[src/rtl/memory_stage_if.sv]
// Data-memory request/response bundle between the memory stage and
// the data memory.
interface memory_stage_if;
    logic        mem_req;
    logic        mem_wren;
    logic [11:0] mem_addr;
    logic [31:0] mem_wdata;
    logic        mem_ack;
    logic [31:0] mem_rdata;

    modport master (
        output mem_req, mem_wren, mem_addr, mem_wdata,
        input  mem_ack, mem_rdata
    );

    modport slave (
        input  mem_req, mem_wren, mem_addr, mem_wdata,
        output mem_ack, mem_rdata
    );
endinterface

[src/rtl/memory_stage.sv]
// Pipeline memory stage: passes ALU ops through, runs lw/sw as a
// blocking request/ack handshake with a timeout watchdog.
module memory_stage #(
    parameter int unsigned TIMEOUT = 255
) (
    input  logic           clock,
    input  logic           reset,
    input  logic           in_valid,
    input  logic [31:0]    IR_in,
    input  logic [31:0]    O_in,
    input  logic [31:0]    B_in,
    input  logic           mw_bypass,
    input  logic [31:0]    wb_data,
    memory_stage_if.master mem,
    output logic [31:0]    IR_out,
    output logic [31:0]    O_out,
    output logic [31:0]    D_out,
    output logic           out_valid,
    output logic           stall,
    output logic           mem_err
);

    localparam int CW = (TIMEOUT > 255) ? $clog2(TIMEOUT + 1) : 8;
    localparam logic [4:0] OP_LW = 5'b01000;
    localparam logic [4:0] OP_SW = 5'b00111;
    // Counter value in the last BUSY cycle before forced completion.
    localparam logic [CW-1:0] LAST = CW'(TIMEOUT - 1);

    typedef enum logic {IDLE, BUSY} state_t;

    state_t        state, state_n;
    logic [31:0]   ir_q, o_q;
    logic [CW-1:0] cnt;
    logic          is_mem, capture, acked, expired;

    always_comb begin
        state_n = state;
        stall   = 1'b0;
        capture = 1'b0;
        acked   = 1'b0;
        expired = 1'b0;
        is_mem  = in_valid &&
                  (IR_in[31:27] == OP_LW || IR_in[31:27] == OP_SW);
        unique case (state)
            IDLE: begin
                if (is_mem) begin
                    stall   = 1'b1;
                    capture = 1'b1;
                    state_n = BUSY;
                end
            end
            BUSY: begin
                acked   = mem.mem_ack;
                expired = !mem.mem_ack && (cnt == LAST);
                stall   = !(acked || expired);
                if (!stall) state_n = IDLE;
            end
        endcase
    end

    always_ff @(posedge clock) begin
        if (reset) state <= IDLE;
        else       state <= state_n;
    end

    always_ff @(posedge clock) begin
        if (reset) begin
            mem.mem_req   <= 1'b0;
            mem.mem_wren  <= 1'b0;
            mem.mem_addr  <= '0;
            mem.mem_wdata <= '0;
            ir_q          <= '0;
            o_q           <= '0;
            cnt           <= '0;
            IR_out        <= '0;
            O_out         <= '0;
            D_out         <= '0;
            out_valid     <= 1'b0;
            mem_err       <= 1'b0;
        end else if (state == IDLE) begin
            out_valid <= in_valid && !is_mem;
            if (!in_valid) begin
                IR_out <= '0;
            end else if (!is_mem) begin
                IR_out <= IR_in;
                O_out  <= O_in;
                D_out  <= '0;
            end
            // Store data is frozen here; later bypass changes are moot.
            if (capture) begin
                ir_q          <= IR_in;
                o_q           <= O_in;
                mem.mem_addr  <= O_in[11:0];
                mem.mem_wren  <= (IR_in[31:27] == OP_SW);
                mem.mem_wdata <= mw_bypass ? wb_data : B_in;
                mem.mem_req   <= 1'b1;
                cnt           <= '0;
            end
        end else if (!stall) begin
            mem.mem_req <= 1'b0;
            IR_out      <= ir_q;
            O_out       <= o_q;
            D_out       <= (acked && ir_q[31:27] == OP_LW) ?
                           mem.mem_rdata : '0;
            out_valid   <= 1'b1;
            if (expired) mem_err <= 1'b1;
        end else begin
            cnt       <= cnt + 1'b1;
            out_valid <= 1'b0;
        end
    end

endmodule

[src/flat_wrapper.sv]
// flat-port wrapper written by rule: the top's interface ports become plain ports
module memory_stage_flat 
#(
    parameter int unsigned TIMEOUT = 255
)
  (clock, reset, in_valid, IR_in, O_in, B_in, mw_bypass, wb_data, IR_out, O_out, D_out, out_valid, stall, mem_err, mem_mem_req, mem_mem_wren, mem_mem_addr, mem_mem_wdata, mem_mem_ack, mem_mem_rdata);
  memory_stage_if mem_i ();
  input  logic clock;
  input  logic reset;
  input  logic in_valid;
  input  logic [31:0] IR_in;
  input  logic [31:0] O_in;
  input  logic [31:0] B_in;
  input  logic mw_bypass;
  input  logic [31:0] wb_data;
  output logic [31:0] IR_out;
  output logic [31:0] O_out;
  output logic [31:0] D_out;
  output logic out_valid;
  output logic stall;
  output logic mem_err;
  output wire logic [$bits(mem_i.mem_req)-1:0] mem_mem_req;
  output wire logic [$bits(mem_i.mem_wren)-1:0] mem_mem_wren;
  output wire logic [$bits(mem_i.mem_addr)-1:0] mem_mem_addr;
  output wire logic [$bits(mem_i.mem_wdata)-1:0] mem_mem_wdata;
  input wire logic [$bits(mem_i.mem_ack)-1:0] mem_mem_ack;
  input wire logic [$bits(mem_i.mem_rdata)-1:0] mem_mem_rdata;
  assign mem_mem_req = mem_i.mem_req;
  assign mem_mem_wren = mem_i.mem_wren;
  assign mem_mem_addr = mem_i.mem_addr;
  assign mem_mem_wdata = mem_i.mem_wdata;
  assign mem_i.mem_ack = mem_mem_ack;
  assign mem_i.mem_rdata = mem_mem_rdata;
  memory_stage #(.TIMEOUT(TIMEOUT)) u_core (.clock(clock), .reset(reset), .in_valid(in_valid), .IR_in(IR_in), .O_in(O_in), .B_in(B_in), .mw_bypass(mw_bypass), .wb_data(wb_data), .mem(mem_i), .IR_out(IR_out), .O_out(O_out), .D_out(D_out), .out_valid(out_valid), .stall(stall), .mem_err(mem_err));
endmodule
[config.mk]
export PLATFORM = asap7
export DESIGN_NAME = memory_stage_flat
export DESIGN_NICKNAME = d
export VERILOG_FILES = /design/src/rtl/memory_stage_if.sv /design/src/rtl/memory_stage.sv /design/src/flat_wrapper.sv
export SDC_FILE = /design/constraint.sdc
export NUM_CORES = 1
export LEC_CHECK = 0
export ABC_AREA = 1
export BUFFER_PORTS_ARGS = -buffer_cell BUFx4_ASAP7_75t_R
export CORE_ASPECT_RATIO = 0.7
export CORE_MARGIN = 1
export CORE_UTILIZATION = 55
export CORNER = TC
export CTS_CLUSTER_SIZE = 40
export DETAILED_ROUTE_END_ITERATION = 10
export PLACE_DENSITY = 0.83
export SETUP_SLACK_MARGIN = 50.0
export SYNTH_ARGS = -nofsm -noshare
export SYNTH_HDL_FRONTEND = slang
export SYNTH_SLANG_ARGS = --single-unit
[constraint.sdc]
# times in ps, capacitances in fF
create_clock -name clock -period 415 [get_ports clock]
set_input_delay 103.75 -clock clock [delete_from_list [all_inputs] [get_ports clock]]
set_output_delay 103.75 -clock clock [all_outputs]
set_load 5 [all_outputs]
==> results of run 1 <==
-- worst max-delay path, cell delays in order (launching register included) --
cell and delay (ps):
DFFHQNx3_ASAP7_75t_R 71, AND2x4_ASAP7_75t_R 28, OAI21x1_ASAP7_75t_R 18, BUFx3_ASAP7_75t_R 25
BUFx24_ASAP7_75t_R 32, OAI21x1_ASAP7_75t_R 58, AOI21x1_ASAP7_75t_R 17
-- registers in the layout (all words and copies together) (netlist names) --
signal,flops
u_core.mem.mem_wdata,32
u_core.cnt,8
u_core.D_out,32
u_core.ir_q,32
u_core.mem.mem_req,1
u_core.O_out,32
u_core.out_valid,1
u_core.state,1
u_core.o_q,32
u_core.IR_out,32
u_core.mem.mem_wren,1
u_core.mem_err,1
-- final cells by class --
cell class	instances	area [um^2]
Clock buffer	41	5.76
Fill cell	1423	84.5
Inverter	207	9.13
Multi-Input combinational cell	719	78.6
Sequential cell	205	59.8
Tap cell	102	2.97
Timing Repair Buffer	346	35.8
-- per-layer routing --
metal,global-route usage (%),part of all wire (%)
M7,0,0
M6,0,0
M5,3.44,5.5
M4,5.78,14
M3,20.1,43
M2,26.0,37
-- power by group through the flow --
| stage | Clock, W | Sequential, W | Combinational (W) |
|---|---|---|---|
| after floorplan | 0 | 0.000639 | 0.000150 |
| after global placement | 0 | 0.000640 | 0.000227 |
| after detailed placement | 0 | 0.000640 | 0.000228 |
| after CTS | 0.000458 | 0.000621 | 0.000229 |
| after global routing | 0.000478 | 0.000621 | 0.000239 |
| final | 0.000454 | 0.000621 | 0.000230 |
-- cells by family (layout without fill, tap and decap cells) --
group / Yosys count / after routing / synth area share (%)
compound gates: 436 / 436 / 30.8
xor+xnor: 1 / 1 / 0.103
buf+inv: 315 / 594 / 11.3
flops: 205 / 205 / 38.3
simple gates: 282 / 282 / 19.4
-- metrics by stage --
stage / power, W / setup WS, ps / cell area (um^2) / util (%)
after global placement: 0.000866 / 45.9 / 185 / 66.9
after detailed placement: 0.000868 / 40.2 / 185 / 66.9
after CTS: 0.00131 / 47.0 / 192 / 69.4
after floorplan: 0.000788 / 53.4 / 156 / -
after global routing: 0.00134 / 37.2 / 192 / 69.5
final: 0.00130 / 23.4 / 192 / 69.5
-- worst paths after layout --
kind	to	slack, ps	cells past startpoint
worst min-delay path	u_core.o_q[25]	38	2
worst max-delay path	u_core.mem.mem_wdata[29]	23	6
worst min register to register	u_core.mem.mem_wdata[11]	53	1
worst max register to register	u_core.mem.mem_wdata[29]	23	6
-- cells in the final DEF (no fill, tap or decap), types with 2 or more instances in the layout --
cell,instances
BUFx6f_ASAP7_75t_R,8
NAND2x1_ASAP7_75t_R,46
OAI22x1_ASAP7_75t_R,28
BUFx8_ASAP7_75t_R,22
AO21x1_ASAP7_75t_R,112
AO22x1_ASAP7_75t_R,3
NAND3x1_ASAP7_75t_R,74
AND3x1_ASAP7_75t_R,10
DFFHQNx1_ASAP7_75t_R,203
BUFx3_ASAP7_75t_R,27
NAND2x2_ASAP7_75t_R,2
OAI21x1_ASAP7_75t_R,99
BUFx10_ASAP7_75t_R,2
INVx1_ASAP7_75t_R,204
AND2x2_ASAP7_75t_R,66
BUFx2_ASAP7_75t_R,6
BUFx4f_ASAP7_75t_R,10
BUFx4_ASAP7_75t_R,310
OA21x2_ASAP7_75t_R,26
INVx2_ASAP7_75t_R,2
AOI21x1_ASAP7_75t_R,168
NOR2x1_ASAP7_75t_R,79
-- what timing repair did --
| action | 4_1_cts | 5_1_grt |
|---|---|---|
| endpoints found under the hold margin | 0 | 0 |
| setup buffers | 12 | 3 |
| endpoints found under the setup margin | 1 | 4 |
| resized for setup | 4 | 0 |
| pin swaps | 6 | 5 |
==> flow_summary.toml, run 1 <==
[placement]
finalWeightedCongestion = 0.558
dp.cells = 1564
dpl.hpwl_mm = 2.37
buffer_ports.inserted = 309

[timing]
maxSlewViolCount = 58
period_needed_ps = 392
setup_repair_after_global_routing_missed_its_margin = "true"
final_min_period_over_clock_period_pct = 94.4
finalHoldViolations = 0
timing.max_slew.rel_slack_pct = -23.6
number_of_failing_setup_endpoints_in_the_final_timing_report = 0
timing_worst_slew_pin_value_ps = 395
fmax_mhz = 2550
fin_skew_ps = 7.66
timing.hold.ws_ps = 37.7
totalNegativeSetupSlack_ps = 0

[final_layout]
fraction_of_final_layout_cells_sized_beyond_drive_strength_1_pct = 32.2
antenna-diode-count = 0
post_layout_nonfiller_instances = 1620
final_nets = 1668
areaGrowthSynthToFinish_pct = 23.1

[die]
io_pins = 310
dieWidth_um = 22.1
dieArea_um2 = 356
core_region_area_um2 = 277
initial_utilization_pct = 56.4
die_height_um = 16.1
core.rowCount = 51

[setup_path]
timing.critical_path.fanout_max = 156
critPathRequiredTime_ps = 495
worst-endpoint-arrival_ps = 472
r2r-start = "u_core.state"
worst_setup_path_start_kind = "register"
timing.critical_path.to_type = "register"
critical_path_start = "u_core.state"
setup.worst_path.class = "reg2reg"

[min_path]
hold_class = "in2reg"
hold_path_startpoint = "O_in[25]"

[clocking]
cts-root-to-sink-buffers = 3
cts_tree = "built"
numCtsBuffers = 24
path_clk_slew_ps = 17
cts_hold_buffers = 0
clk-insertion-delay-late_ps = 97
cts_num_sinks = 205
root_buffer = "BUFx4_ASAP7_75t_R"
clock_h_tree_levels = 1

[yosys]
syn-num-nets = 1404
synthesis.instances = 1239
synth_area_per_cell_um2 = 0.126
seq_area_frac_synth_pct = 38.3
netlist_top_cells_count = "INVx1_ASAP7_75t_R, DFFHQNx1_ASAP7_75t_R, AOI21x1_ASAP7_75t_R, AO21x1_ASAP7_75t_R, OAI21x1_ASAP7_75t_R"
yosys.cell_types.count = 25
synth_top_area_share_pct = 38.3
synth_async_sr_flop_share_pct = 0
synthesis.area_um2 = 156
top_flip_flop_cell_by_instance_count_after_synthesis = "DFFHQNx1_ASAP7_75t_R"
ys_ff_latch = 205
synthMostInstantiatedCell = "INVx1_ASAP7_75t_R"
yosys-top-cells-area = "DFFHQNx1_ASAP7_75t_R, AOI21x1_ASAP7_75t_R, NAND3x1_ASAP7_75t_R"
ys.warnings.count = 1
synth.largest_area_cell = "DFFHQNx1_ASAP7_75t_R"

[global_route]
track_usage_pct = 11.2
grt-ovfl-total = 0
first_global_vias = 10767
wire_length_of_the_first_global_routing_pass_mm = 5.29
pin_count_of_the_biggest_net_entering_global_routing = 157

[route]
postRouteWirelength_mm = 3.33
first_iter_violations = 189
wl_m4_um = 462
ant_nets = 0
detail_route.first_pass.iterations = 4
wirelength_m2_mm = 1.24
num_vias = 11225
vias_per_instance = 6.93
post-route-drc-count = 0
wl_per_cell_um = 2.06
detailroute.wirelength.m3_mm = 1.45

[pwr]
leakagePower_nw = 186
pwr_density_cell_nw_per_um2 = 6790
ir_worst_vdd_mv = 2.22
pwr-share-comb_pct = 17.6
share_clk_of_total_power_pct = 34.8
seqPwrFrac_pct = 47.6
power.net_switching_w = 0.000340
netSwitchingFraction_pct = 26.0
cellInternalPower_w = 0.000965

[job]
cap_viol_max_count = 0

[run_status]
violations = "slew limit"
status = "finished, violations left"
(Power assumes the default switching activity.)
==> run 2: changes to the inputs <==
--- a/config.mk
+++ b/config.mk
@@ -5,11 +5,10 @@
 export SDC_FILE = /design/constraint.sdc
 export NUM_CORES = 1
 export LEC_CHECK = 0
-export ABC_AREA = 1
 export BUFFER_PORTS_ARGS = -buffer_cell BUFx4_ASAP7_75t_R
 export CORE_ASPECT_RATIO = 0.7
 export CORE_MARGIN = 1
-export CORE_UTILIZATION = 55
+export CORE_UTILIZATION = 54
 export CORNER = TC
 export CTS_CLUSTER_SIZE = 40
 export DETAILED_ROUTE_END_ITERATION = 10
==> constraint.sdc (replaced) <==
# times in ps, capacitances in fF
create_clock -name clock -period 415 [get_ports clock]
set_input_delay 62.25 -clock clock [delete_from_list [all_inputs] [get_ports clock]]
set_output_delay 62.25 -clock clock [all_outputs]
set_load 5 [all_outputs]
==> flow_summary.toml, run 2 <==
[run_status]
status = "complete, no violations"

[final_layout]
layout_commonest_cell = "BUFx4_ASAP7_75t_R"
final_nets = 1575
layout_common_cells = "BUFx4_ASAP7_75t_R, INVx1_ASAP7_75t_R, DFFHQNx1_ASAP7_75t_R, OA211x2_ASAP7_75t_R, NAND2x1_ASAP7_75t_R"
fraction_of_final_layout_cells_sized_beyond_drive_strength_1_pct = 41.6
reg_area_um2 = 59.8
final_area_um2 = 176
fill_cells = 1240
areaGrowthSynthToFinish_pct = 25.9
finish.utilization_pct = 69.3
antenna-diode-count = 0
combined_area_of_the_multi_input_logic_cells_um2 = 61.9

[route]
num_vias = 10949
ant_nets = 0
detailroute.wirelength.m3_mm = 1.33
post-route-drc-count = 0
wl_m4_um = 519
postRouteWirelength_mm = 3.19
vias_per_instance = 7.19
wl_per_cell_um = 2.10
first_iter_violations = 344
detail_route.first_pass.iterations = 4
wirelength_m2_mm = 1.17

[setup_path]
timing.critical_path.fanout_max = 3
r2r-start = "u_core.state"
worstPathCellList = "OR5x1, OR5x2, NAND2x2, NAND2x2, BUFx6f"
r2r_setup_slack_ps = 48
critical_path_start = "u_core.cnt[6]"
master_of_the_slowest_instance_on_the_critical_path = "OR5x2_ASAP7_75t_R"
path_depth = 5
path_buf_inv = 1
max_stage_delay_ps = 60
critPathRequiredTime_ps = 353
worst-endpoint-arrival_ps = 318
path_delay_family = "simple AND/OR/NAND/NOR gates"
rr_worst_depth = 5
worst_setup_path_start_kind = "register"
worst_r2r_endpoint = "u_core.o_q[18]"
setup.worst_path.class = "reg2out"
crit_path_frequent_cell = "NAND2x2_ASAP7_75t_R"
crit_end = "stall"
timing.critical_path.to_type = "primary output"

[placement]
finalWeightedCongestion = 0.570
dpl.hpwl_mm = 2.11
buffer_ports.inserted = 309
postPlaceCellArea_um2 = 167

[pwr]
power.net_switching_w = 0.000314
total_power_w = 0.00127
ir_worst_vdd_mv = 2.64
seqPwrFrac_pct = 48.9
pwr-share-comb_pct = 16.3
netSwitchingFraction_pct = 24.6
cellInternalPower_w = 0.000959
pwr_density_cell_nw_per_um2 = 7220
leakagePower_nw = 179
share_clk_of_total_power_pct = 34.8

[timing]
number_of_failing_setup_endpoints_in_the_final_timing_report = 0
finalHoldViolations = 0
timing_worst_slew_pin_value_ps = 267
maxSlewViolCount = 0
totalNegativeSetupSlack_ps = 0
fin_skew_ps = 9.23
timing.max_slew.rel_slack_pct = 16.7
period_needed_ps = 380
final_min_period_over_clock_period_pct = 91.5
setup_repair_after_global_routing_missed_its_margin = "true"
fmax_mhz = 2630

[yosys]
synth_area_per_cell_um2 = 0.124
synth.largest_area_cell = "DFFHQNx1_ASAP7_75t_R"
yosys.cell_types.count = 31
synthesis.area_um2 = 140
synthesis.instances = 1131
synthMostInstantiatedCell = "INVx1_ASAP7_75t_R"
synth_top_area_share_pct = 42.7
synth_async_sr_flop_share_pct = 0
ys.warnings.count = 1
seq_area_frac_synth_pct = 42.7
top_flip_flop_cell_by_instance_count_after_synthesis = "DFFHQNx1_ASAP7_75t_R"
ys_ff_latch = 205
syn-num-nets = 1296
yosys-top-cells-area = "DFFHQNx1_ASAP7_75t_R, OA211x2_ASAP7_75t_R, NAND2x1_ASAP7_75t_R"
netlist_top_cells_count = "INVx1_ASAP7_75t_R, DFFHQNx1_ASAP7_75t_R, OA211x2_ASAP7_75t_R, NAND2x1_ASAP7_75t_R, AO21x1_ASAP7_75t_R"

[die]
die_height_um = 15.5
initial_utilization_pct = 55.1
dieArea_um2 = 329
dieWidth_um = 21.3
core.rowCount = 49
io_pins = 310
core_region_area_um2 = 254

[global_route]
wire_length_of_the_first_global_routing_pass_mm = 5.00
grt-ovfl-total = 0
first_global_vias = 9944
pin_count_of_the_biggest_net_entering_global_routing = 191
track_usage_pct = 11.3

[min_path]
hold-path-cell-count = 3
hold_class = "in2reg"

[clocking]
root_buffer = "BUFx4_ASAP7_75t_R"
clock_h_tree_levels = 1
cts-root-to-sink-buffers = 3
numCtsBuffers = 24
path_clk_slew_ps = 17
cts_tree = "built"
clk-insertion-delay-late_ps = 96
cts_num_sinks = 205

[job]
cap_viol_max_count = 0
-- run 2: changes by cell type after synthesis, moves of 61 or more --
cell / change
OA211x2_ASAP7_75t_R: +138
NOR2x1_ASAP7_75t_R: -61
NAND3x1_ASAP7_75t_R: -72
AOI21x1_ASAP7_75t_R: -164
OAI21x1_ASAP7_75t_R: -77
NAND2x1_ASAP7_75t_R: +67
-- run 2: per-layer routing --
metal  global-route usage, %  up-vias
M7                         0        -
M2                      26.6     5631
M5                      3.46        2
M1                         -     4334
M6                         0        0
M3                      19.3      805
M4                      6.84      177
-- run 2: cell type report --
type                       count  share of cell area (%)
multi-input combinational    594                    35.1
sequential                   205                    33.9
timing repair buffer         364                    20.7
inverter                     221                    5.51
clock buffer                  39                    3.11
tap                           98                    1.62
clock inverter                 1                  0.0579
-- run 2: tightest hold or removal path, cell delays in order --
cell and delay [ps]:
BUFx4_ASAP7_75t_R 21, AO21x1_ASAP7_75t_R 22, AOI21x1_ASAP7_75t_R 9
-- run 2: stage by stage --
step	std cells	hold slack, ps	setup WS (ps)
after global placement	1441	56.5	61.8
after detailed placement	1441	56.9	60.6
after floorplan	1131	53.9	86.2
after CTS	1520	3.73	25.7
final	1522	5.06	35.1
after global routing	1522	0.0299	22.8
-- run 2: timing repair --
action | CTS | global route
setup endpoints to repair | 1 | 22
pin swaps | 4 | 4
resized for setup | 4 | 0
hold buffers | 32 | 1
setup buffers | 7 | 1
hold endpoints to repair | 32 | 1
-- run 2: worst min path at each step --
stage          slack [ps]               to             from
3_5_place_dp           57  u_core.ir_q[29]  u_core.ir_q[29]
6_report                5  u_core.ir_q[29]        IR_in[30]
4_1_cts                 4  u_core.ir_q[29]        IR_in[30]
2_1_floorplan          54  u_core.ir_q[27]  u_core.ir_q[27]
5_1_grt              0.03   u_core.o_q[11]         O_in[11]
3_3_place_gp           57  u_core.ir_q[29]  u_core.ir_q[29]
-- run 2: logic make-up (layout without fill, tap and decap cells) --
logic type      count (synthesis)  in the layout  share of synthesized area, %
xor+xnor                        1              1                         0.114
compound gates                348            348                          28.1
buf+inv                       332            625                          13.2
simple gates                  245            245                          15.9
flops                         205            205                          42.7
-- run 2: power groups by stage --
stage          logic, W  registers [W]  clock network [W]
6_report       0.000207       0.000623           0.000444
5_1_grt        0.000215       0.000623           0.000466
4_1_cts        0.000207       0.000623           0.000446
3_5_place_dp   0.000201       0.000642                  0
3_3_place_gp   0.000200       0.000642                  0
2_1_floorplan  0.000125       0.000641                  0
